[src/rtl/model_readout.sv]
// Streams the DPLL solution to the host as DIMACS-style signed literals, one per variable,
// followed by a 0 terminator, over a valid/ready handshake.
module model_readout #(
    parameter int unsigned MAX_VARS = 256,
    parameter int unsigned IDX_W    = $clog2(MAX_VARS),
    parameter int unsigned CNT_W    = $clog2(MAX_VARS + 1)
) (
    input  logic             clk,
    input  logic             rst_n,
    input  logic             solve_done,
    input  logic             solve_sat,
    input  logic [CNT_W-1:0] num_vars,
    input  logic             start,
    output logic [IDX_W-1:0] assign_rd_addr,
    input  logic [1:0]       assign_rd_data,
    output logic             out_valid,
    output logic [31:0]      out_literal,
    output logic             out_last,
    input  logic             out_ready,
    output logic             busy,
    output logic             done,
    output logic [CNT_W-1:0] unassigned_cnt,
    output logic             illegal_seen
);

    typedef enum logic [2:0] {
        StIdle,
        StAddr,
        StCapt,
        StEmit,
        StTerm,
        StDone
    } state_t;

    state_t           r_state;
    state_t           w_state_d;
    logic [IDX_W-1:0] r_idx;
    logic [CNT_W-1:0] r_nv;
    logic [31:0]      r_literal;
    logic [CNT_W-1:0] r_unassigned;
    logic             r_illegal;

    logic             w_start_acc;
    logic             w_hs;
    logic             w_last_var;
    logic [CNT_W-1:0] w_nv;
    logic [31:0]      w_var;

    assign w_start_acc = start && (r_state == StIdle) && solve_done;
    assign w_hs        = out_valid && out_ready;
    assign w_nv        = (num_vars > CNT_W'(MAX_VARS)) ? CNT_W'(MAX_VARS) : num_vars;
    assign w_last_var  = (CNT_W'(r_idx) == (r_nv - CNT_W'(1)));
    // Variable number is one above its assignment index.
    assign w_var       = 32'(r_idx) + 32'd1;

    always_comb begin
        w_state_d = r_state;
        unique case (r_state)
            StIdle: begin
                if (w_start_acc) begin
                    w_state_d = (solve_sat && (w_nv != '0)) ? StAddr : StTerm;
                end
            end
            StAddr: w_state_d = StCapt;
            StCapt: w_state_d = StEmit;
            StEmit: begin
                if (w_hs) begin
                    w_state_d = w_last_var ? StTerm : StAddr;
                end
            end
            StTerm: begin
                if (w_hs) begin
                    w_state_d = StDone;
                end
            end
            StDone:  w_state_d = StIdle;
            default: w_state_d = StIdle;
        endcase
    end

    always_ff @(posedge clk or negedge rst_n) begin
        if (!rst_n) begin
            r_state <= StIdle;
        end else begin
            r_state <= w_state_d;
        end
    end

    always_ff @(posedge clk or negedge rst_n) begin
        if (!rst_n) begin
            r_idx        <= '0;
            r_nv         <= '0;
            r_literal    <= '0;
            r_unassigned <= '0;
            r_illegal    <= 1'b0;
        end else begin
            if (w_start_acc) begin
                r_nv         <= w_nv;
                r_idx        <= '0;
                r_unassigned <= '0;
                r_illegal    <= 1'b0;
            end
            if (r_state == StCapt) begin
                case (assign_rd_data)
                    2'b10: r_literal <= w_var;
                    2'b01: r_literal <= -w_var;
                    2'b00: begin
                        r_literal <= -w_var;
                        if (r_unassigned != r_nv) begin
                            r_unassigned <= r_unassigned + CNT_W'(1);
                        end
                    end
                    default: begin
                        r_literal <= -w_var;
                        r_illegal <= 1'b1;
                    end
                endcase
            end
            if ((r_state == StEmit) && w_hs && !w_last_var) begin
                r_idx <= r_idx + IDX_W'(1);
            end
        end
    end

    assign assign_rd_addr = r_idx;
    assign out_valid      = (r_state == StEmit) || (r_state == StTerm);
    assign out_literal    = (r_state == StEmit) ? r_literal : 32'd0;
    assign out_last       = (r_state == StTerm);
    assign busy           = (r_state != StIdle);
    assign done           = (r_state == StDone);
    assign unassigned_cnt = r_unassigned;
    assign illegal_seen   = r_illegal;

endmodule

[config.mk]
export PLATFORM = asap7
export DESIGN_NAME = model_readout
export DESIGN_NICKNAME = d
export VERILOG_FILES = /design/src/rtl/model_readout.sv
export SDC_FILE = /design/constraint.sdc
export NUM_CORES = 1
export LEC_CHECK = 0
export BUFFER_PORTS_ARGS = -buffer_cell BUFx4_ASAP7_75t_R
export CORE_MARGIN = 1.2
export CORE_UTILIZATION = 25
export CORNER = TC
export DETAILED_ROUTE_END_ITERATION = 12
export GPL_TIMING_DRIVEN = 0
export MAX_ROUTING_LAYER = M5
export SKIP_LAST_GASP = 1
export SYNTH_ARGS = -nofsm -noshare
export SYNTH_HDL_FRONTEND = slang
export SYNTH_SLANG_ARGS = --single-unit
[constraint.sdc]
# times in ps, capacitances in fF
create_clock -name clk -period 450 [get_ports clk]
set_input_delay 22.5 -clock clk [delete_from_list [all_inputs] [get_ports clk]]
set_output_delay 22.5 -clock clk [all_outputs]
set_load 5 [all_outputs]
==> impl_metrics.py <==
metrics = {
    "die": {
        "die_area_um2": 232,
        "num_rows": 46,
        "ioPinCount": 71,
        "start_util_pct": 26.0,
        "die_y_um": 15.2,
        "die_w_um": 15.2,
        "core_um2": 158,
    },
    "synthesis": {
        "synth_top_flop_cell": "DFFASRHQNx1",
        "netlist_instances": 311,
        "synth.most_common_cell": "DFFASRHQNx1",
        "syn-cell-area_um2": 41.1,
        "synth_top_area_share_pct": 36.9,
        "avgSynthCellArea_um2": 0.132,
        "yosysUniqueCellTypes": 35,
        "yosysWarnings": 1,
        "ys_seq_area_share_pct": 36.9,
        "yosysTopAreaCell": "DFFASRHQNx1",
        "synth_common_cells": "40 x DFFASRHQNx1, 38 x INVx1, 29 x BUFx2",
        "synth_seq_cells": 40,
        "synth.area.top_cells": "DFFASRHQNx1 37%, XNOR2x2 10%, BUFx2 5.1%",
        "async_flop_share_pct": 100,
    },
    "sta": {
        "whs_ps": 2.33,
        "setup_viol": 0,
        "finalSetupTns_ps": 0,
        "final_hold_viol_count": 0,
        "fin_crit_sh_pct": 93.2,
        "rsz0062_at_grt": "no",
        "skew_ps": 4.20,
        "slew_headroom_pct": 60.8,
        "maxSlewViolCount": 0,
        "fin_ws_ps": 30.4,
        "worst_pin_slew_ps": 125,
        "maxClockFrequency_ghz": 2.38,
        "min_period_ps": 420,
    },
    "worst_setup_path": {
        "worstPathCellList": "BUFx4f -> INVx1 -> OR3x1 -> BUFx2 -> NOR2x1 -> BUFx2 -> BUFx4",
        "cpLargestDelayFamily": "buffers and inverters",
        "critPathBufInv": 5,
        "path_class": "reg2out",
        "cp_slowest_stage_delay_ps": 71,
        "critPathRequiredTime_ps": 428,
        "cpMostUsedCell": "BUFx2",
        "cp-start-kind": "register",
        "slowest_stage": "NOR2x1",
        "critPathMaxFanout": 23,
        "worstPathArrival_ps": 397,
        "worstSetupEndpointType": "output pin",
    },
    "placement": {
        "gp_congestion": 0.590,
        "io_buffers": 70,
        "dp_hpwl_um": 715,
        "place_ws_ps": 92.8,
        "dp_cells": 512,
    },
    "clocking": {
        "path_clk_slew_ps": 25,
        "tritoncts": "built",
        "cts_num_sinks": 40,
        "clock_path_buffers": 2,
        "postCtsSetupBuffers": 0,
        "clockRootBuffer": "BUFx4",
        "cts_buffers": 5,
        "cts_max_level": 2,
        "insertion_delay_ps": 57,
    },
    "layout": {
        "fillCellCount": 762,
        "drive_above_1_share_pct": 44.5,
        "synthToLayoutAreaGrowth_pct": 31.6,
        "seq_area_um2": 15.2,
        "multiInputGateArea_um2": 21.8,
        "diodes": 0,
        "final_cells": 528,
        "final_nets": 452,
    },
    "power": {
        "power.total_mw": 0.586,
        "power.density_nw_per_um2": 10800,
        "vdd_drop_max_v": 0.00230,
        "p_leak_nw": 47.4,
    },
    "route": {
        "routed_via_density": 5.64,
        "wl_um": 891,
        "drc": 0,
        "dr.pass1.iters": 2,
        "wl_per_cell_um": 1.69,
        "dr_total_vias": 2978,
        "ant_nets": 0,
        "drtIter0Drc": 44,
    },
    "grt": {
        "grt.busiest_layer": "M2",
        "grt_max_degree": 26,
        "use_m4_pct": 1.21,
        "grt_pass1_vias": 2796,
        "grt_pass1_wl_um": 1420,
        "grtUsagem3_pct": 9.13,
        "grt_util_m2_pct": 11.3,
        "gr-total-overflow": 0,
        "grt_use_total_pct": 6.20,
    },
    "min_path": {
        "hold_path_class": "in2reg",
    },
    "run": {
        "cap_violations": 0,
    },
    "status": {
        "outcome": "complete, no violations",
    },
}
## per-stage QoR
stage	instance area (um^2)	utilization (%)
6_report	54.1	34.2
5_1_grt	54.1	34.2
4_1_cts	54.0	34.1
3_5_place_dp	52.6	33.2
3_3_place_gp	52.6	33.2
2_1_floorplan	42.8	-
## state kept, by name (all words and copies together), names as in the netlist
signal,cells
r_state,3
illegal_seen,1
r_literal,10
r_nv,9
unassigned_cnt,9
assign_rd_addr,8
## worst paths after layout
check,from,to,slack [ps],depth (start not counted)
setup / recovery,r_state[2],out_literal[10],30,7
hold / removal,num_vars[3],r_nv[3],2,3
setup reg to reg,r_nv[3],assign_rd_addr[4],85,7
hold reg to reg,r_literal[8],r_literal[8],59,1
max in group asynchronous,rst_n,assign_rd_addr[2],349,5
min in group asynchronous,rst_n,r_literal[5],14,4
## layout by cell type, fill, tap and decap left out, drive strengths merged, types with 2 or more instances in the layout
master | Yosys | routed
AND2 | 13 | 13
AND3 | 22 | 22
AND4 | 4 | 4
AND5 | 2 | 2
AO21 | 25 | 25
AO32 | 2 | 2
AOI21 | 9 | 9
BUF | 31 | 115
DFFASRHQN | 40 | 40
INV | 38 | 40
NAND2 | 19 | 19
NAND3 | 3 | 3
NOR2 | 19 | 19
OA21 | 10 | 10
OA211 | 4 | 4
OAI21 | 6 | 6
OR2 | 7 | 7
OR3 | 16 | 16
OR4 | 3 | 3
OR5 | 3 | 3
TIEHI | 1 | 40
XNOR2 | 27 | 27
XOR2 | 3 | 3
## layer usage
| layer | vias up | wire length, um |
|---|---|---|
| M6 | 0 | 0 |
| M5 | 0 | 31 |
| M2 | 1612 | 384 |
| M1 | 1211 | - |
| M3 | 124 | 411 |
| M4 | 31 | 63 |
| M7 | - | 0 |
## layout make-up
class	instances	share of cell area, %
clock inverters	2	0.297
tie cells	40	3.24
well taps	92	4.96
clock buffers	6	1.32
inverters	38	3.07
repair buffers	78	14.3
plain buffers	31	4.39
flip-flops and latches	40	28.0
multi-input cells	201	40.4
## worst reg2reg max path: cells and delay by family, from the launching register on
kind	cells	stage delay (ps)
simple gates	3	124
flops	1	85
compound gates	3	99
xor+xnor	1	39
## logic make-up after synthesis
kind of cell              Yosys count  synth area share (%)
AOI/OAI and AO/OA                  60                  15.9
DFF                                40                  36.9
and+or+nand+nor                   111                  25.5
other                               1                 0.106
xor gates and xnor gates           30                  11.7
buffers and inverters              69                  9.83
## what timing repair did
| action | in CTS | in global routing |
|---|---|---|
| gates resized for setup | 0 | 0 |
| hold endpoints to repair | 42 | 1 |
| hold buffers | 7 | 1 |
## where the power goes
group | switching (mW) | internal [mW] | total [mW]
registers | 0.0374 | 0.129 | 0.166
logic | 0.169 | 0.182 | 0.351
clock network | 0.0371 | 0.0314 | 0.0685
Note: power is estimated with default switching activity, not from simulation.
